This run uses the ASAP7 PDK with modified .lib files. The gates' delay, capacitance and power values were changed, so the results differ from those of the original ASAP7. The other PDK files (.lef, .gds, wire RC) are unchanged.

$ cat src/rtl/lfm_chirp_analyzer.sv
// rtl/lfm_chirp_analyzer.sv - LFM chirp period analyzer with hysteresis zero-crossing detection
//
// Measures the number of valid samples between consecutive rising midscale
// crossings of an unsigned chirp stream. A hysteresis comparator produces the
// level bit; a two-state tracker (SEARCH/TRACK) counts samples between
// crossings and flags loss of signal after MAX_PERIOD samples without one.
//
// Optional feature macro: LFM_RX_DELTA_EN
//   defined   : period-to-period delta output and sweep-restart strobe
//   undefined : delta, delta_valid and sweep_wrap tied to 0
//
// Ports:
//   clk          in   rising-edge clock
//   rst_n        in   asynchronous active-low reset
//   din          in   DATA_W unsigned sample
//   din_valid    in   sample qualifier
//   period       out  CNT_W samples between rising crossings (held)
//   period_valid out  one-cycle strobe for period
//   timeout      out  one-cycle strobe on loss of signal
//   delta        out  CNT_W+1 signed, period minus previous period (held)
//   delta_valid  out  one-cycle strobe for delta
//   sweep_wrap   out  one-cycle strobe when delta > WRAP_TH
module lfm_chirp_analyzer #(
    parameter int DATA_W     = 10,
    parameter int MID        = 512,
    parameter int HYST       = 8,
    parameter int CNT_W      = 16,
    parameter int MAX_PERIOD = 4096,
    parameter int WRAP_TH    = 4
) (
    input  logic                    clk,
    input  logic                    rst_n,
    input  logic [DATA_W-1:0]       din,
    input  logic                    din_valid,
    output logic [CNT_W-1:0]        period,
    output logic                    period_valid,
    output logic                    timeout,
    output logic signed [CNT_W:0]   delta,
    output logic                    delta_valid,
    output logic                    sweep_wrap
);

    localparam int HI_TH = MID + HYST;
    localparam int LO_TH = MID - HYST;
    localparam logic [CNT_W-1:0] CNT_LAST = CNT_W'(MAX_PERIOD - 1);

    // Reject configurations whose timeout cannot be represented by the counter.
    if (MAX_PERIOD < 1 || MAX_PERIOD > (2 ** CNT_W) - 1 || WRAP_TH < 0) begin : g_bad_cfg
        $error("lfm_chirp_analyzer: invalid MAX_PERIOD/CNT_W/WRAP_TH");
    end

    typedef enum logic {SEARCH, TRACK} state_t;

    state_t           state;
    logic             lvl;
    logic             lvl_next;
    logic             crossing;
    logic [CNT_W-1:0] cnt;
    logic [CNT_W-1:0] cnt_inc;

    // Hysteresis comparator: inside the dead band the previous level is held.
    always_comb begin
        lvl_next = lvl;
        if (int'(din) >= HI_TH)
            lvl_next = 1'b1;
        else if (int'(din) <= LO_TH)
            lvl_next = 1'b0;
        crossing = din_valid && !lvl && lvl_next;
        cnt_inc  = cnt + CNT_W'(1);
    end

`ifdef LFM_RX_DELTA_EN
    logic [CNT_W-1:0]      prev_period;
    logic                  prev_ok;      // prev_period belongs to the current track
    logic signed [CNT_W:0] delta_next;

    always_comb begin
        delta_next = $signed({1'b0, cnt_inc}) - $signed({1'b0, prev_period});
    end
`else
    assign delta       = '0;
    assign delta_valid = 1'b0;
    assign sweep_wrap  = 1'b0;
`endif

    always_ff @(posedge clk or negedge rst_n) begin
        if (!rst_n) begin
            state        <= SEARCH;
            lvl          <= 1'b0;
            cnt          <= '0;
            period       <= '0;
            period_valid <= 1'b0;
            timeout      <= 1'b0;
`ifdef LFM_RX_DELTA_EN
            prev_period  <= '0;
            prev_ok      <= 1'b0;
            delta        <= '0;
            delta_valid  <= 1'b0;
            sweep_wrap   <= 1'b0;
`endif
        end else begin
            period_valid <= 1'b0;
            timeout      <= 1'b0;
`ifdef LFM_RX_DELTA_EN
            delta_valid  <= 1'b0;
            sweep_wrap   <= 1'b0;
`endif
            if (din_valid) begin
                lvl <= lvl_next;
                case (state)
                    SEARCH: begin
                        // First crossing only establishes the reference point.
                        if (crossing) begin
                            cnt   <= '0;
                            state <= TRACK;
`ifdef LFM_RX_DELTA_EN
                            prev_ok <= 1'b0;
`endif
                        end
                    end
                    TRACK: begin
                        if (crossing) begin
                            // The crossing sample itself closes the interval.
                            period       <= cnt_inc;
                            period_valid <= 1'b1;
                            cnt          <= '0;
`ifdef LFM_RX_DELTA_EN
                            if (prev_ok) begin
                                delta       <= delta_next;
                                delta_valid <= 1'b1;
                                sweep_wrap  <= (delta_next > WRAP_TH);
                            end
                            prev_period <= cnt_inc;
                            prev_ok     <= 1'b1;
`endif
                        end else if (cnt == CNT_LAST) begin
                            timeout <= 1'b1;
                            state   <= SEARCH;
                            cnt     <= '0;
`ifdef LFM_RX_DELTA_EN
                            prev_ok <= 1'b0;
`endif
                        end else begin
                            cnt <= cnt_inc;
                        end
                    end
                    default: state <= SEARCH;
                endcase
            end
        end
    end

endmodule

$ cat config.mk
export PLATFORM = asap7
export DESIGN_NAME = lfm_chirp_analyzer
export DESIGN_NICKNAME = d
export VERILOG_FILES = /design/src/rtl/lfm_chirp_analyzer.sv
export SDC_FILE = /design/constraint.sdc
export NUM_CORES = 1
export LEC_CHECK = 0
export ABC_CLOCK_PERIOD_IN_PS = 200
export BC_NLDM_LIB_FILES = /design/modified/asap7sc7p5t_AO_RVT_FF_nldm_211120.lib /design/modified/asap7sc7p5t_INVBUF_RVT_FF_nldm_220122.lib /design/modified/asap7sc7p5t_OA_RVT_FF_nldm_211120.lib /design/modified/asap7sc7p5t_SIMPLE_RVT_FF_nldm_211120.lib /design/modified/asap7sc7p5t_SEQ_RVT_FF_nldm_220123.lib
export BUFFER_PORTS_ARGS = -buffer_cell BUFx2_ASAP7_75t_R
export CAP_MARGIN = 20
export CORE_MARGIN = 1
export CORE_UTILIZATION = 30
export CORNER = BC
export DETAILED_ROUTE_END_ITERATION = 10
export PLACE_DENSITY = 0.55
export RECOVER_POWER = 50
export SYNTH_ARGS = -nofsm -noshare
export SYNTH_HDL_FRONTEND = slang
export SYNTH_SLANG_ARGS = --single-unit
export TNS_END_PERCENT = 30
$ cat constraint.sdc
# times in ps, capacitances in fF
create_clock -name clk -period 200 [get_ports clk]
set_clock_uncertainty 5 [all_clocks]
set_input_delay 30 -clock clk [delete_from_list [all_inputs] [get_ports clk]]
set_output_delay 30 -clock clk [all_outputs]
set_load 1 [all_outputs]
$ cat asap7_excerpts/config.mk
# Some lines of asap7/config.mk
# The design's config.mk overrides what is set with ?=.
export DONT_USE_CELLS          = *x1p*_ASAP7* *xp*_ASAP7*
export DONT_USE_CELLS          += SDF* ICG*
export IO_PLACER_H             ?= M4
export IO_PLACER_V             ?= M5
export PLACE_DENSITY ?= 0.60
export MIN_ROUTING_LAYER       ?= M2
export MIN_CLK_ROUTING_LAYER   ?= M4
export MAX_ROUTING_LAYER       ?= M7
$ cat asap7_excerpts/tech.lef
# Some lines of asap7/lef/asap7_tech_1x_201209.lef
LAYER M1
  TYPE ROUTING ;
  DIRECTION VERTICAL ;
  PITCH 0.036 ;
  WIDTH 0.018 ;
END M1
LAYER M2
  TYPE ROUTING ;
  DIRECTION HORIZONTAL ;
  WIDTH 0.018 ;
  PITCH 0.045 0.036 ;
END M2
LAYER M3
  TYPE ROUTING ;
  DIRECTION VERTICAL ;
  PITCH 0.036 ;
  WIDTH 0.018 ;
END M3
LAYER M4
  TYPE ROUTING ;
  DIRECTION HORIZONTAL ;
  PITCH 0.048 ;
  WIDTH 0.024 ;
END M4
LAYER M5
  TYPE ROUTING ;
  DIRECTION VERTICAL ;
  PITCH 0.048 ;
  WIDTH 0.024 ;
END M5
LAYER M6
  TYPE ROUTING ;
  DIRECTION HORIZONTAL ;
  PITCH 0.064 ;
  WIDTH 0.032 ;
END M6
LAYER M7
  TYPE ROUTING ;
  DIRECTION VERTICAL ;
  PITCH 0.064 ;
  WIDTH 0.032 ;
  TYPE ROUTING ;
  DIRECTION VERTICAL ;
END M7
# Some lines of asap7/lef/asap7sc7p5t_28_R_1x_220121a.lef
SITE asap7sc7p5t
  CLASS CORE ;
  SIZE 0.054 BY 0.270 ;
END asap7sc7p5t
$ cat asap7_excerpts/setRC.tcl
# Some lines of asap7/setRC.tcl
# kohm/um and fF/um, for estimates until the routed wires are extracted.
set_layer_rc -layer M2 -resistance 4.62311E-02 -capacitance 1.84542E-01
set_layer_rc -layer M3 -resistance 3.63251E-02 -capacitance 1.53955E-01
set_layer_rc -layer M4 -resistance 2.03083E-02 -capacitance 1.89434E-01
set_layer_rc -layer M5 -resistance 1.93005E-02 -capacitance 1.71593E-01
set_layer_rc -layer M6 -resistance 1.18619E-02 -capacitance 1.76146E-01
set_layer_rc -layer M7 -resistance 1.25311E-02 -capacitance 1.47030E-01
set_wire_rc -signal -resistance 3.23151E-02 -capacitance 1.73323E-01
set_wire_rc -clock -resistance 5.13971E-02 -capacitance 1.44549E-01
$ cat asap7_excerpts/modified/cells.lib
/* modified .lib (not the original values) */
/* An excerpt, not the whole library; the values are the modified ones that the flow read. It holds,
   for a selection of cell families, the type with the most total area after synthesis of run 1. It
   also covers part of the worst setup path after synthesis of run 1. Some of that path's arcs have
   their delay table, with only the index points near the path's slews and loads. Of an arc's
   conditions, only those that set its delay on the path are kept. The other tables are samples, cut
   to their first index points. Units and nominal conditions, the same in each file, are given once.
   Everything else is left out. */
/* /design/modified/asap7sc7p5t_AO_RVT_FF_nldm_211120.lib (modified) */
library (asap7sc7p5t_AO_RVT_FF_nldm_211120) {
  delay_model : table_lookup;
  capacitive_load_unit (1,ff);
  leakage_power_unit : "1pW";
  time_unit : "1ps";
  voltage_unit : "1V";
  nom_voltage : 0.77;
  lu_table_template (delay_template_7x7_x1) {
    variable_1 : input_net_transition;
    variable_2 : total_output_net_capacitance;
  }
  cell (AO21x1_ASAP7_75t_R) {
    area : 0.08748;
    leakage_power () {
      value : 34.4463;
    }
    pin (Y) {
      direction : output;
      function : "(A1 * A2) + (B)";
    }
    pin (A1) {
      direction : input;
      capacitance : 0.527007;
      rise_capacitance : 0.527007;
      fall_capacitance : 0.519857;
    }
    pin (A2) {
      direction : input;
      capacitance : 0.539047;
      rise_capacitance : 0.539047;
      fall_capacitance : 0.538901;
    }
    pin (B) {
      direction : input;
      capacitance : 0.539294;
      rise_capacitance : 0.532795;
      fall_capacitance : 0.539294;
    }
  }
  cell (AOI22x1_ASAP7_75t_R) {
    area : 0.1458;
    pin (Y) {
      direction : output;
      function : "(!A1 * !B1) + (!A1 * !B2) + (!A2 * !B1) + (!A2 * !B2)";
      timing () {
        related_pin : "A2";
        timing_sense : negative_unate;
        timing_type : combinational;
        when : "(A1 * !B1 * B2)";
        cell_rise (delay_template_7x7_x1) {
          index_1 ("5, 10, 20");
          index_2 ("0.72, 1.44");
          values ( \
            "5.01528, 6.1884", \
            "5.90633, 7.01472", \
            "7.38858, 8.79336" \
          );
        }
      }
    }
    pin (A1) {
      direction : input;
      capacitance : 1.01907;
      rise_capacitance : 1.01907;
      fall_capacitance : 1.00463;
    }
    pin (A2) {
      direction : input;
      capacitance : 1.13472;
      rise_capacitance : 1.13472;
      fall_capacitance : 1.13435;
    }
    pin (B1) {
      direction : input;
      capacitance : 0.937711;
      rise_capacitance : 0.937091;
      fall_capacitance : 0.937711;
    }
    pin (B2) {
      direction : input;
      capacitance : 1.06128;
      rise_capacitance : 1.04886;
      fall_capacitance : 1.06128;
    }
  }
}
/* /design/modified/asap7sc7p5t_INVBUF_RVT_FF_nldm_220122.lib (modified) */
library (asap7sc7p5t_INVBUF_RVT_FF_nldm_211120) {
  lu_table_template (delay_template_7x7_x1) {
    variable_1 : input_net_transition;
    variable_2 : total_output_net_capacitance;
  }
  power_lut_template (power_template_7x7_x1) {
    variable_1 : input_transition_time;
    variable_2 : total_output_net_capacitance;
  }
  cell (BUFx2_ASAP7_75t_R) {
    area : 0.0729;
    leakage_power () {
      value : 35.6612;
    }
    pin (Y) {
      direction : output;
      function : "A";
      internal_power () {
        related_pin : "A";
        rise_power (power_template_7x7_x1) {
          index_1 ("5, 10, 20");
          index_2 ("1.44, 2.88, 5.76");
          values ( \
            "0.31543, 0.329825, 0.345103", \
            "0.305988, 0.318522, 0.333067", \
            "0.297972, 0.306729, 0.31452" \
          );
        }
      }
    }
    pin (A) {
      direction : input;
      capacitance : 0.571272;
      rise_capacitance : 0.571272;
      fall_capacitance : 0.570939;
    }
  }
  cell (BUFx6f_ASAP7_75t_R) {
    area : 0.1458;
    pin (Y) {
      direction : output;
      function : "A";
      timing () {
        related_pin : "A";
        timing_sense : positive_unate;
        timing_type : combinational;
        cell_fall (delay_template_7x7_x1) {
          index_1 ("5, 10");
          index_2 ("2.88, 5.76, 11.52");
          values ( \
            "6.53078, 7.44408, 8.97887", \
            "7.48446, 8.3911, 9.9372" \
          );
        }
      }
    }
    pin (A) {
      direction : input;
      capacitance : 1.31983;
      rise_capacitance : 1.31983;
      fall_capacitance : 1.31632;
    }
  }
  cell (INVx1_ASAP7_75t_R) {
    area : 0.04374;
    leakage_power () {
      value : 21.8529;
    }
    pin (Y) {
      direction : output;
      function : "!A";
      timing () {
        related_pin : "A";
        timing_sense : negative_unate;
        timing_type : combinational;
        cell_rise (delay_template_7x7_x1) {
          index_1 ("5, 10, 20");
          index_2 ("0.72, 1.44, 2.88");
          values ( \
            "3.29476, 4.54755, 7.0007", \
            "4.23236, 5.61434, 8.05645", \
            "5.55926, 7.39494, 10.2876" \
          );
        }
      }
    }
    pin (A) {
      direction : input;
      capacitance : 0.608507;
      rise_capacitance : 0.608473;
      fall_capacitance : 0.608507;
    }
  }
}
/* /design/modified/asap7sc7p5t_OA_RVT_FF_nldm_211120.lib (modified) */
library (asap7sc7p5t_OA_RVT_FF_nldm_211120) {
  lu_table_template (delay_template_7x7_x1) {
    variable_1 : input_net_transition;
    variable_2 : total_output_net_capacitance;
  }
  cell (OA21x2_ASAP7_75t_R) {
    area : 0.10206;
    leakage_power () {
      value : 78.1394;
    }
    pin (Y) {
      direction : output;
      function : "(A1 * B) + (A2 * B)";
      timing () {
        related_pin : "A1";
        timing_sense : positive_unate;
        timing_type : combinational;
        cell_rise (delay_template_7x7_x1) {
          index_1 ("5, 10, 20");
          index_2 ("1.44, 2.88, 5.76");
          values ( \
            "12.9397, 15.0333, 18.6195", \
            "14.1488, 16.2429, 19.8263", \
            "16.4669, 18.5395, 22.1156" \
          );
        }
      }
    }
    pin (A1) {
      direction : input;
      capacitance : 0.556521;
      rise_capacitance : 0.549108;
      fall_capacitance : 0.556521;
    }
    pin (A2) {
      direction : input;
      capacitance : 0.583641;
      rise_capacitance : 0.583641;
      fall_capacitance : 0.583579;
    }
    pin (B) {
      direction : input;
      capacitance : 0.572689;
      rise_capacitance : 0.572689;
      fall_capacitance : 0.566327;
    }
  }
}
/* /design/modified/asap7sc7p5t_SIMPLE_RVT_FF_nldm_211120.lib (modified) */
library (asap7sc7p5t_SIMPLE_RVT_FF_nldm_250407) {
  lu_table_template (delay_template_7x7) {
    variable_1 : input_net_transition;
    variable_2 : total_output_net_capacitance;
  }
  power_lut_template (power_template_7x7) {
    variable_1 : input_transition_time;
    variable_2 : total_output_net_capacitance;
  }
  cell (AND4x1_ASAP7_75t_R) {
    area : 0.10206;
    cell_leakage_power : 21.2971;
    leakage_power () {
      value : 21.2971;
    }
    pin (Y) {
      direction : output;
      function : "(A * B * C * D)";
      timing () {
        related_pin : "A";
        timing_sense : positive_unate;
        timing_type : combinational;
        cell_rise (delay_template_7x7) {
          index_1 ("5, 10");
          index_2 ("0.72, 1.44");
          values ( \
            "10.4689, 12.0558", \
            "11.1055, 12.6917" \
          );
        }
      }
    }
    pin (A) {
      direction : input;
      capacitance : 0.762804;
      rise_capacitance : 0.76141;
      fall_capacitance : 0.762804;
    }
    pin (B) {
      direction : input;
      capacitance : 0.712076;
      rise_capacitance : 0.712076;
      fall_capacitance : 0.699847;
    }
    pin (C) {
      direction : input;
      capacitance : 0.710049;
      rise_capacitance : 0.710049;
      fall_capacitance : 0.696733;
    }
    pin (D) {
      direction : input;
      capacitance : 0.730865;
      rise_capacitance : 0.730865;
      fall_capacitance : 0.716704;
    }
  }
  cell (NAND2x1_ASAP7_75t_R) {
    area : 0.08748;
    cell_leakage_power : 28.4789;
    leakage_power () {
      value : 28.4789;
    }
    pin (Y) {
      direction : output;
      function : "(!A) + (!B)";
      timing () {
        related_pin : "A";
        timing_sense : negative_unate;
        timing_type : combinational;
        cell_rise (delay_template_7x7) {
          index_1 ("5, 10");
          index_2 ("0.72, 1.44, 2.88");
          values ( \
            "4.57541, 5.75675, 8.05309", \
            "5.54245, 6.73084, 9.04281" \
          );
        }
      }
    }
    pin (A) {
      direction : input;
      capacitance : 1.00345;
      rise_capacitance : 1.00345;
      fall_capacitance : 0.972138;
    }
    pin (B) {
      direction : input;
      capacitance : 1.00491;
      rise_capacitance : 1.00341;
      fall_capacitance : 1.00491;
    }
  }
  cell (NOR2x1_ASAP7_75t_R) {
    area : 0.08748;
    cell_leakage_power : 20.6428;
    leakage_power () {
      value : 20.6428;
    }
    pin (Y) {
      direction : output;
      function : "(!A * !B)";
      timing () {
        related_pin : "A";
        timing_sense : negative_unate;
        timing_type : combinational;
        cell_rise (delay_template_7x7) {
          index_1 ("5, 10, 20");
          index_2 ("0.72, 1.44, 2.88");
          values ( \
            "4.11866, 5.26536, 7.50816", \
            "4.85846, 6.04176, 8.29578", \
            "5.81156, 7.22238, 9.72696" \
          );
        }
      }
      internal_power () {
        related_pin : "B";
        rise_power (power_template_7x7) {
          index_1 ("5, 10");
          index_2 ("0.72, 1.44, 2.88");
          values ( \
            "0.611916, 0.626057, 0.637431", \
            "0.596193, 0.607921, 0.623376" \
          );
        }
      }
    }
    pin (A) {
      direction : input;
      capacitance : 0.969602;
      rise_capacitance : 0.936948;
      fall_capacitance : 0.969602;
    }
    pin (B) {
      direction : input;
      capacitance : 0.982729;
      rise_capacitance : 0.982729;
      fall_capacitance : 0.980985;
    }
  }
  cell (OR3x1_ASAP7_75t_R) {
    area : 0.08748;
    cell_leakage_power : 32.763;
    leakage_power () {
      value : 32.763;
    }
    pin (Y) {
      direction : output;
      function : "(A) + (B) + (C)";
      timing () {
        related_pin : "C";
        timing_sense : positive_unate;
        timing_type : combinational;
        cell_fall (delay_template_7x7) {
          index_1 ("5, 10, 20");
          index_2 ("0.72, 1.44, 2.88");
          values ( \
            "12.0463, 13.6123, 16.2104", \
            "12.5858, 14.1511, 16.7486", \
            "13.6245, 15.1826, 17.7813" \
          );
        }
      }
    }
    pin (A) {
      direction : input;
      capacitance : 0.614473;
      rise_capacitance : 0.614473;
      fall_capacitance : 0.613319;
    }
    pin (B) {
      direction : input;
      capacitance : 0.576396;
      rise_capacitance : 0.565372;
      fall_capacitance : 0.576396;
    }
    pin (C) {
      direction : input;
      capacitance : 0.607492;
      rise_capacitance : 0.595173;
      fall_capacitance : 0.607492;
    }
  }
  cell (OR5x1_ASAP7_75t_R) {
    area : 0.11664;
    pin (Y) {
      direction : output;
      function : "(A) + (B) + (C) + (D) + (E)";
      timing () {
        related_pin : "C";
        timing_sense : positive_unate;
        timing_type : combinational;
        cell_fall (delay_template_7x7) {
          index_1 ("5, 10, 20");
          index_2 ("1.44, 2.88, 5.76");
          values ( \
            "20.0777, 23.2223, 28.4034", \
            "20.6532, 23.7957, 28.9779", \
            "21.7463, 24.8873, 30.0703" \
          );
        }
      }
      timing () {
        related_pin : "E";
        timing_sense : positive_unate;
        timing_type : combinational;
        cell_fall (delay_template_7x7) {
          index_1 ("20, 40, 80");
          index_2 ("0.72, 1.44");
          values ( \
            "20.617, 22.5505", \
            "22.0674, 24.0099", \
            "23.9036, 25.9068" \
          );
        }
      }
    }
    pin (A) {
      direction : input;
      capacitance : 0.5333;
      rise_capacitance : 0.5333;
      fall_capacitance : 0.53151;
    }
    pin (B) {
      direction : input;
      capacitance : 0.491129;
      rise_capacitance : 0.480419;
      fall_capacitance : 0.491129;
    }
    pin (C) {
      direction : input;
      capacitance : 0.489246;
      rise_capacitance : 0.478015;
      fall_capacitance : 0.489246;
    }
    pin (D) {
      direction : input;
      capacitance : 0.489627;
      rise_capacitance : 0.477525;
      fall_capacitance : 0.489627;
    }
    pin (E) {
      direction : input;
      capacitance : 0.52795;
      rise_capacitance : 0.515077;
      fall_capacitance : 0.52795;
    }
  }
  cell (TIEHIx1_ASAP7_75t_R) {
    area : 0.04374;
    cell_leakage_power : 0.311345;
    leakage_power () {
      value : 0.311345;
    }
    pin (H) {
      direction : output;
      function : "1";
    }
  }
  cell (XNOR2x2_ASAP7_75t_R) {
    area : 0.16038;
    cell_leakage_power : 91.0754;
    leakage_power () {
      value : 91.0754;
    }
    pin (Y) {
      direction : output;
      function : "(A * B) + (!A * !B)";
      timing () {
        related_pin : "A";
        timing_sense : non_unate;
        timing_type : combinational;
        cell_rise (delay_template_7x7) {
          index_1 ("5, 10, 20");
          index_2 ("1.44, 2.88");
          values ( \
            "14.3074, 15.8719", \
            "15.1046, 16.6728", \
            "16.4999, 18.0661" \
          );
        }
      }
    }
    pin (A) {
      direction : input;
      capacitance : 0.952371;
      rise_capacitance : 0.94673;
      fall_capacitance : 0.952371;
    }
    pin (B) {
      direction : input;
      capacitance : 0.892619;
      rise_capacitance : 0.892619;
      fall_capacitance : 0.808031;
    }
  }
}
/* /design/modified/asap7sc7p5t_SEQ_RVT_FF_nldm_220123.lib (modified) */
library (asap7sc7p5t_SEQ_RVT_FF_nldm_220123) {
  lu_table_template (delay_template_7x7) {
    variable_1 : input_net_transition;
    variable_2 : total_output_net_capacitance;
  }
  power_lut_template (passive_power_template_7x1) {
    variable_1 : input_transition_time;
  }
  cell (DFFASRHQNx1_ASAP7_75t_R) {
    area : 0.37908;
    leakage_power () {
      value : 89.6154;
    }
    pin (QN) {
      direction : output;
      function : "IQN";
      timing () {
        related_pin : "CLK";
        timing_sense : non_unate;
        timing_type : rising_edge;
        cell_fall (delay_template_7x7) {
          index_1 ("5, 10");
          index_2 ("1.44, 2.88, 5.76");
          values ( \
            "40.0363, 46.289, 55.826", \
            "41.5581, 47.8116, 57.3457" \
          );
        }
      }
    }
    pin (CLK) {
      direction : input;
      capacitance : 0.518247;
      rise_capacitance : 0.518247;
      fall_capacitance : 0.518047;
      internal_power () {
        when : "(!D * !RESETN * !SETN * !QN)";
        rise_power (passive_power_template_7x1) {
          index_1 ("5, 10, 20");
          values ( \
            "0.451575, 0.445041, 0.438712" \
          );
        }
      }
    }
    pin (D) {
      direction : input;
      capacitance : 0.642132;
      rise_capacitance : 0.642132;
      fall_capacitance : 0.639126;
    }
    pin (RESETN) {
      direction : input;
      capacitance : 0.826996;
      rise_capacitance : 0.826996;
      fall_capacitance : 0.824312;
    }
    pin (SETN) {
      direction : input;
      capacitance : 1.19939;
      rise_capacitance : 1.19697;
      fall_capacitance : 1.19939;
    }
    ff (IQN,IQNN) {
      clear : "!SETN";
      clocked_on : "CLK";
      next_state : "!D";
      preset : "!RESETN";
    }
  }
}
(results with the modified .lib)
* The excerpt's cells in the synthesized netlist of run 1
Instances and area:
- DFFASRHQNx1 | number 36, area 13.647 µm²
- NOR2x1 | number 25, area 2.187 µm²
- BUFx2 | number 29, area 2.114 µm²
- INVx1 | number 38, area 1.662 µm²
- XNOR2x2 | number 10, area 1.604 µm²
- AO21x1 | number 18, area 1.575 µm²
- OR3x1 | number 17, area 1.487 µm²
- AOI22x1 | number 6, area 0.875 µm²
- OA21x2 | number 8, area 0.816 µm²
- NAND2x1 | number 6, area 0.525 µm²
- AND4x1 | number 4, area 0.408 µm²
- OR5x1 | number 3, area 0.350 µm²
- BUFx6f | number 1, area 0.146 µm²
- TIEHIx1 | number 1, area 0.044 µm²
- other types (19) | number 42, area 4.957 µm²
- total | number 244, area 32.397 µm²

* Slew, load and delay along the worst setup path after synthesis of run 1
No wires, ideal clock.
Launch: path kind reg2reg, clock arrival at the launching flip-flop 0.0 ps
Arcs:
- DFFASRHQNx1 | pins CLK -> QN, transitions rise -> fall, slew at the input 0.0 ps, load 3.38 fF, cell delay 46.4 ps
- OR5x1 | pins E -> Y, transitions fall -> fall, slew at the input 28.9 ps, load 1.32 fF, cell delay 22.9 ps
- BUFx6f | pins A -> Y, transitions fall -> fall, slew at the input 9.0 ps, load 6.11 fF, cell delay 8.3 ps
- OR5x1 | pins C -> Y, transitions fall -> fall, slew at the input 4.8 ps, load 4.47 fF, cell delay 26.1 ps
- OR3x1 | pins C -> Y, transitions fall -> fall, slew at the input 18.5 ps, load 2.05 fF, cell delay 16.1 ps
- OR3x1 | pins C -> Y, transitions fall -> fall, slew at the input 9.4 ps, load 1.13 fF, cell delay 13.4 ps
- AOI22x1 | pins A2 -> Y, transitions fall -> rise, slew at the input 6.5 ps, load 0.64 fF, cell delay 5.2 ps
At the end point: arrival 138.3 ps, required time 180.1 ps, slack 41.8 ps

(results with the modified .lib)
==> results of run 1 <==
-- sequential cells by signal, indices dropped and copies added, names as in the netlist --
signal        cells
state             1
cnt              16
timeout           1
period           16
period_valid      1
lvl               1
-- worst paths after layout --
path                                start        end  slack, ps  cells past startpoint
worst max-delay path               cnt[4]    cnt[15]         29                      5
worst min-delay path                rst_n  period[6]          5                      1
worst max register to register     cnt[4]    cnt[15]         29                      5
worst min register to register     cnt[6]     cnt[6]         34                      2
max in group asynchronous           rst_n     cnt[2]        162                      1
min in group clk                din_valid      state         11                      2
-- power by group --
part	switching [mW]	total, mW	internal (mW)
registers	0.0397	0.386	0.346
clock network	0.0885	0.170	0.0818
logic	0.0962	0.235	0.138
total	0.224	0.791	0.567
-- through the flow --
step                power (mW)  util (%)
floorplan               0.5789         -
global placement        0.6285     35.24
detailed placement      0.6291     35.24
CTS                     0.7983     35.81
global route            0.8215     35.81
finish                  0.7911     35.81
-- placed cells by master (no fill, tap or decap), types with 2 or more instances in the layout --
| master | count |
|---|---|
| INVx1 | 38 |
| TIEHIx1 | 36 |
| DFFASRHQNx1 | 36 |
| OR2x2 | 8 |
| AOI22x1 | 6 |
| BUFx3 | 6 |
| OR4x1 | 6 |
| BUFx2 | 35 |
| OAI21x1 | 6 |
| OR3x1 | 17 |
| OA21x2 | 8 |
| NAND2x1 | 6 |
| TIELOx1 | 19 |
| XNOR2x2 | 10 |
| AND2x2 | 3 |
| AO21x1 | 18 |
| XOR2x2 | 2 |
| OR5x1 | 3 |
| BUFx4f | 2 |
| NOR2x1 | 25 |
| AOI211x1 | 3 |
| AO22x1 | 2 |
| AND4x1 | 4 |
-- routing by layer --
| layer | track usage (%) | wire [µm] | vias up |
|---|---|---|---|
| M1 | - | - | 848 |
| M2 | 10.14 | 222 | 1181 |
| M3 | 8.781 | 251 | 113 |
| M4 | 2.368 | 58 | 29 |
| M5 | 1.524 | 22 | 0 |
| M6 | 0 | 0 | 0 |
| M7 | 0 | 0 | - |
-- cell families (layout without fill, tap and decap cells) --
kind of cell           after synthesis  count (layout)  synth area share, %
AND/OR/NAND/NOR                     75              75                21.29
flip-flops                          36              36                42.12
other                                2              55               0.2700
AO/OA/AOI/OAI                       49              49                17.46
buffers and inverters               69              81                12.38
XOR/XNOR                            13              13                6.481
-- worst reg2reg max path: cells and delay by family, from the launching register on --
kind,cells,stage delay [ps]
AND/OR/NAND/NOR,4,96
flip-flops,1,51
AO/OA/AOI/OAI,1,6
-- area by class of cell --
class | count | area share (%)
clock buffers | 7 | 1.578
inverters | 38 | 4.386
multi-input cells | 137 | 38.67
flip-flops and latches | 36 | 36.01
well taps | 76 | 5.848
tie cells | 55 | 6.349
repair buffers | 36 | 7.157
==> impl_metrics.tcl, run 1 <==
set metrics [dict create \
    critical-path-slowest-cell "DFFASRHQNx1" \
    grt-ovfl-total 0 \
    cts_resized 0 \
    yosys-top-cells-area "DFFASRHQNx1, NOR2x1, BUFx2" \
    cp_data_required_time_ps 202 \
    yosysSeqAreaShare_pct 42.12 \
    rows 38 \
    crit_chain "OR5x1 > OR5x1 > OR3x1 > OR3x1 > AOI22x1" \
    path_delay_family "simple AND/OR/NAND/NOR gates" \
    postCtsHoldBufs 0 \
    finalSetupTns_ps 0 \
    dp.cells 378 \
    ys_warn_count 1 \
    synth_cells 244 \
    cts_setup_buffers 0 \
    cts_max_path_buffers 2 \
    status "complete, no violations" \
    grt_first_pass_wirelength_um 934 \
    post-dp-hpwl_um 408.5 \
    holdWs_ps 4.809 \
    post_drt_wl_per_cell_um 1.442 \
    endpoint_kind "flip-flop" \
    pin_count 50 \
    synth-async-reset-ratio_pct 100.0 \
    cts_made_buffers 5 \
    hold_violations 0 \
    crit_type "flip-flop to flip-flop" \
    die_area_um2 153.5 \
    power.leakage_nw 8.131 \
    root_buffer "BUFx2" \
    drcViolationCount 0 \
    place_ws_ps 31.91 \
    seq_area_um2 13.65 \
    hold_path_class "input port to asynchronous set/reset pin" \
    start_kind "flip-flop" \
    multi_input_area_um2 14.65 \
    core_area_um2 105.8 \
    max-slew-margin-rel_pct 73.91 \
    grt_pass1_vias 2100 \
    first_pass_iters 4 \
    layout_setup_ws_ps 29.27 \
    powerDensity_nw_per_um2 20880 \
    die_w_um 12.39 \
    timing.critical_path.buf_inv 0 \
    drive_above_1_share_pct 25.24 \
    synth_top_cells_by_count "INVx1, DFFASRHQNx1, BUFx2" \
    syn_area_um2 32.40 \
    rsz0062_at_grt "no" \
    area_growth_pct 16.97 \
    drtAntennaViolNets 0 \
    grt_max_degree 37 \
    cts_sinks 36 \
    final_net_count 322 \
    period_needed_ps 170.7 \
    synth.avg_cell_area_um2 0.1328 \
    clkLatencyLatePin_ps 21 \
    critPathMaxFanout 9 \
    io_buffers 30 \
    timing.max_cap.violations 0 \
    viasPerCell 5.639 \
    drt-total-wl_um 555 \
    nFillCells 550 \
    h-tree-depth 2 \
    synth_top_area_cell "DFFASRHQNx1" \
    synth_cell_type_count 33 \
    finalCritPeriodShare_pct 85.37 \
    place_area_um2 37.30 \
    ys.flop_type "DFFASRHQNx1" \
    peakVddDrop_mv 5.522 \
    num_vias 2171 \
    start_util_pct 30.61 \
    stdcell_area_um2 37.89 \
    fin_cells 385 \
    synth_top_area_share_pct 42.12 \
    cts_tree "built" \
    ys_ff_latch 36 \
    drt_iter0_drc 59 \
    path_clk_slew_ps 14 \
    gp_congestion 0.5298 \
    synth_most_common_cell "INVx1" \
    fmax_ghz 5.857 \
    setup_viol 0 \
    die_height_um 12.39 \
    maxSlewViolCount 0 \
    antenna_cells 0 \
    track_usage_pct 4.620 \
    tightest_slew_ps 83.50 \
    cpPeakStageDelay_ps 51 \
    worstPathArrival_ps 173 \
]
No activity file was read; power rests on OpenSTA's default activity.
==> run 2: changes to the inputs <==
--- a/config.mk
+++ b/config.mk
@@ -6,5 +6,5 @@
 export NUM_CORES = 1
 export LEC_CHECK = 0
-export ABC_CLOCK_PERIOD_IN_PS = 200
+export ABC_CLOCK_PERIOD_IN_PS = 190
 export BC_NLDM_LIB_FILES = /design/modified/asap7sc7p5t_AO_RVT_FF_nldm_211120.lib /design/modified/asap7sc7p5t_INVBUF_RVT_FF_nldm_220122.lib /design/modified/asap7sc7p5t_OA_RVT_FF_nldm_211120.lib /design/modified/asap7sc7p5t_SIMPLE_RVT_FF_nldm_211120.lib /design/modified/asap7sc7p5t_SEQ_RVT_FF_nldm_220123.lib
 export BUFFER_PORTS_ARGS = -buffer_cell BUFx2_ASAP7_75t_R
==> constraint.sdc (replaced) <==
# times in ps, capacitances in fF
create_clock -name clk -period 190 [get_ports clk]
set_clock_uncertainty 5 [all_clocks]
set_input_delay 38 -clock clk [delete_from_list [all_inputs] [get_ports clk]]
set_output_delay 38 -clock clk [all_outputs]
set_load 1 [all_outputs]
(results with the modified .lib)
==> run 2 against run 1 <==
  * Flip-flop and latch count unchanged
  * Clock-buffer cell count decreased by 1
  * Critical endpoint unchanged
  * Core utilization increased by 0.17 points
  * Largest power group unchanged
  * Global-route usage decreased by 0.062 points
==> impl_metrics.tcl, run 2 (synthesis results as in run 1) <==
set metrics [dict create \
    num_vias 2104 \
    antenna_cells 0 \
    place_ws_ps 26.20 \
    fmax_ghz 5.899 \
    dr_wl_m3_um 255 \
    period_needed_ps 169.5 \
    cp_data_required_time_ps 193 \
    io_buffers 30 \
    multi_input_area_um2 14.65 \
    viasPerCell 5.437 \
    area_growth_pct 17.51 \
    track_usage_pct 4.558 \
    clkLatencyLatePin_ps 22 \
    worstPathArrival_ps 172 \
    path_clk_slew_ps 16 \
    drcViolationCount 0 \
    crit_type "flip-flop to flip-flop" \
    setup_viol 0 \
    final_util_pct 35.97 \
    grt_pass1_vias 2026 \
    reg2reg_to "cnt[15]" \
    cts_setup_buffers 0 \
    cts_made_buffers 5 \
    dr_wl_m4_um 46 \
    mostFrequentLayoutCells "INVx1, DFFASRHQNx1, TIEHIx1" \
    hold_violations 0 \
    gp_congestion 0.5233 \
    postCtsHoldBufs 0 \
    reg_top3 "cnt (16), period (16)" \
    die_w_um 12.39 \
    post_drt_wl_per_cell_um 1.444 \
    nFillCells 559 \
    peakVddDrop_mv 5.145 \
    start_kind "flip-flop" \
    stdcell_area_um2 38.07 \
    grt_max_degree 37 \
    cts_tree "built" \
    finalSetupTns_ps 0 \
    r2r.worst_path.cells 5 \
    cts_max_path_buffers 2 \
    max-slew-margin-rel_pct 76.47 \
    start_util_pct 30.61 \
    root_buffer "BUFx2" \
    status "complete, no violations" \
    final_common_cell "INVx1" \
    r2r_start "cnt[1]" \
    seq_area_um2 13.65 \
    first_pass_iters 2 \
    die_height_um 12.39 \
    tightest_slew_ps 75.29 \
    die_area_um2 153.5 \
    holdWs_ps 12.72 \
    maxSlewViolCount 0 \
    powerDensity_nw_per_um2 22110 \
    endpoint_kind "flip-flop" \
    rows 38 \
    core_area_um2 105.8 \
    power.leakage_nw 8.264 \
    m2Wirelength_um 236 \
    critPathMaxFanout 9 \
    post-dp-hpwl_um 412.6 \
    drt-total-wl_um 559 \
    place_area_um2 37.44 \
    cts_resized 0 \
    layout_setup_ws_ps 20.47 \
    drtAntennaViolNets 0 \
    cts_sinks 36 \
    final_net_count 323 \
    hold_path_class "input port to asynchronous set/reset pin" \
    timing.max_cap.violations 0 \
    pin_count 50 \
    reg2reg_setup_slack_ps 20 \
    h-tree-depth 2 \
    drive_above_1_share_pct 25.72 \
    finalCritPeriodShare_pct 89.23 \
    grt-ovfl-total 0 \
    grt_first_pass_wirelength_um 919 \
    drt_iter0_drc 28 \
    rsz0062_at_grt "no" \
]
-- run 2: cell types whose count changed in the layout (fill, tap and decap cells not counted), sizes merged --
cell	previous run	this run
INV	38	40
-- run 2: stage by stage --
step	power [mW]	cells
CTS	0.8497	387
global placement	0.6697	379
detailed placement	0.6715	379
finish	0.8417	387
global route	0.8719	387
floorplan	0.6094	297
-- run 2: cell type report --
class / instances / area share [%]
Timing Repair Buffer: 37 / 7.507
Inverter: 38 / 4.366
Sequential cell: 36 / 35.85
Clock buffer: 6 / 1.264
Clock inverter: 2 / 0.3830
Multi-Input combinational cell: 137 / 38.49
Tap cell: 76 / 5.822
Tie cell: 55 / 6.319
-- run 2: worst max-delay path, stage by stage, from the launching register on --
cell	delay (ps)
DFFASRHQNx1	50
OR5x1	32
OR5x1	30
OR3x1	17
OR3x1	14
AOI22x1	6
-- run 2: how the worst max path moves through the flow --
stage,slack [ps],from,depth (start not counted),to
2_1_floorplan,32,cnt[4],6,cnt[15]
6_report,20,cnt[1],5,cnt[15]
4_1_cts,23,cnt[1],5,cnt[15]
3_3_place_gp,29,cnt[1],5,cnt[15]
5_1_grt,18,cnt[1],5,cnt[15]
3_5_place_dp,26,cnt[1],5,cnt[15]
-- run 2: per-layer routing --
metal,global-route usage [%],part of all wire (%),vias to the layer above
M6,0,0,0
M5,1.497,3.8,0
M2,10.34,42,1149
M1,-,-,851
M4,2.316,8.2,28
M7,0,0,-
M3,8.397,46,76
-- run 2: power by group --
part	leakage (nW)	switching [mW]	internal, mW
sequential	1.80	0.0360	0.364
clock	0.190	0.105	0.0756
combinational	6.27	0.108	0.153
==> run 3: changes to the inputs <==
- PLACE_DENSITY: 0.55 -> default
(results with the modified .lib)
==> run 3 against run 2 <==
  * Die area unchanged
  * Hold slack lost 1.0 ps
  * Combinational power barely moved
  * Cell area down 0.12%
  * Setup slack better by 2.8 ps
  * Via count is 0.19% higher
  * Sequential share of layout area about the same
  * Critical endpoint unchanged
  * Largest cell class unchanged
  * Highest routed layer unchanged
==> impl_metrics.tcl, run 3 (synthesis results as in run 1) <==
set metrics [dict create \
    status "complete, no violations" \
    crit_cells 5 \
    drcViolationCount 0 \
    postCtsHoldBufs 0 \
    holdWs_ps 11.68 \
    num_vias 2108 \
    post-dp-hpwl_um 403.4 \
    start_util_pct 30.61 \
    grt_first_pass_wirelength_um 908 \
    viasPerCell 5.461 \
    timing.max_cap.violations 0 \
    cts_tree "built" \
    final_net_count 322 \
    die_area_um2 153.5 \
    dp.cells 378 \
    cp_data_required_time_ps 192 \
    drive_above_1_share_pct 25.48 \
    hold_path_class "input port to asynchronous set/reset pin" \
    io_buffers 30 \
    drt_iter0_drc 37 \
    critPathLaunch "cnt[0]" \
    drtAntennaViolNets 0 \
    reg_top3 "cnt (16), period (16)" \
    fin_cells 386 \
    crit_path_end "cnt[15]" \
    maxSlewViolCount 0 \
    endpoint_kind "flip-flop" \
    r2r_start "cnt[0]" \
    mostFrequentLayoutCells "INVx1, BUFx2, DFFASRHQNx1, TIEHIx1, NOR2x1" \
    p_sw_share_pct 28.24 \
    grt_max_degree 37 \
    cts_sinks 36 \
    track_usage_pct 4.504 \
    place_area_um2 37.47 \
    cts_made_buffers 5 \
    grt-ovfl-total 0 \
    grt_pass1_vias 2031 \
    critical-path-slowest-cell "DFFASRHQNx1" \
    powerDensity_nw_per_um2 22150 \
    post_drt_wl_per_cell_um 1.409 \
    h-tree-depth 2 \
    path_delay_family "simple AND/OR/NAND/NOR gates" \
    reg2reg_setup_slack_ps 23 \
    stdcell_area_um2 38.02 \
    die_height_um 12.39 \
    cts_resized 0 \
    place_ws_ps 26.39 \
    pin_count 50 \
    cpPeakStageDelay_ps 50 \
    critPathMaxFanout 9 \
    rows 38 \
    seqPwrFrac_pct 47.5 \
    first_pass_iters 4 \
    tightest_slew_ps 79.78 \
    start_kind "flip-flop" \
    reg2reg_to "cnt[15]" \
    peakVddDrop_mv 5.012 \
    hold_violations 0 \
    root_buffer "BUFx2" \
    clkLatencyLatePin_ps 21 \
    fmax_ghz 5.999 \
    combPwrFrac_pct 31.1 \
    worstPathArrival_ps 169 \
    path_clk_slew_ps 14 \
    crit_type "flip-flop to flip-flop" \
    area_growth_pct 17.37 \
    period_needed_ps 166.7 \
    antenna_cells 0 \
    layout_setup_ws_ps 23.29 \
    p_clk_share_pct 21.4 \
    rsz0062_at_grt "no" \
    p_int_mw 0.6045 \
    drt-total-wl_um 544 \
    core_area_um2 105.8 \
    cts_setup_buffers 0 \
    timing.critical_path.buf_inv 0 \
    cts_max_path_buffers 2 \
    r2r.worst_path.cells 5 \
    finalCritPeriodShare_pct 87.74 \
    power.switching_mw 0.2379 \
    gp_congestion 0.5303 \
    die_w_um 12.39 \
    crit_chain "OR5x1 > OR5x1 > OR3x1 > OR3x1 > AOI22x1" \
    finalSetupTns_ps 0 \
    setup_viol 0 \
    power.leakage_nw 8.201 \
    max-slew-margin-rel_pct 75.07 \
]
==> run 3: changes by cell type in the layout (fill, tap and decap cells not counted), sizes merged <==
cell | before | now
INV | 40 | 38
BUF | 43 | 44
==> run 3: how the worst min path moves through the flow <==
stage	slack, ps	startpoint	to	cells after the start
final	12	rst_n	period_valid	1
after global routing	15	rst_n	period_valid	1
after CTS	16	rst_n	period_valid	1
after detailed placement	32	cnt[4]	cnt[4]	2
after global placement	32	cnt[4]	cnt[4]	2
after floorplan	16	rst_n	cnt[0]	0
==> run 3: power by group through the flow <==
| stage | sequential (mW) | clock, mW | combinational, mW |
|---|---|---|---|
| after global placement | 0.407 | 0 | 0.263 |
| final | 0.400 | 0.180 | 0.262 |
| after detailed placement | 0.407 | 0 | 0.264 |
| after CTS | 0.401 | 0.185 | 0.265 |
| after global routing | 0.403 | 0.191 | 0.275 |
| after floorplan | 0.408 | 0 | 0.201 |
==> run 3: worst register-to-register path, delay by kind of cell, from the launching register on <==
family	cells	stage delay, ps
and+or+nand+nor	4	93
DFF	1	50
AOI/OAI and AO/OA	1	6
==> run 3: final cells by class <==
class                   instances  area [µm²]
multi-input cells             137       14.65
tie cells                      55       2.406
clock buffers                   8      0.6269
fillers                       526       67.80
well taps                      76       2.216
inverters                      38       1.662
repair buffers                 36       2.814
flip-flops and latches         36       13.65
==> run 3: per-layer routing <==
| metal | wire length (µm) | share of wire (%) | vias to the layer above | global-route usage [%] |
|---|---|---|---|---|
| M1 | - | - | 849 | - |
| M2 | 221 | 41 | 1137 | 9.971 |
| M3 | 252 | 46 | 91 | 8.599 |
| M4 | 45 | 8.3 | 31 | 2.053 |
| M5 | 24 | 4.4 | 0 | 1.579 |
| M6 | 0 | 0 | 0 | 0 |
| M7 | 0 | 0 | - | 0 |
==> run 3: per-stage QoR <==
step	power, mW	utilization [%]
6_report	0.8423	35.93
4_1_cts	0.8503	36.00
5_1_grt	0.8703	35.93
3_3_place_gp	0.6696	35.41
3_5_place_dp	0.6716	35.41
2_1_floorplan	0.6094	-
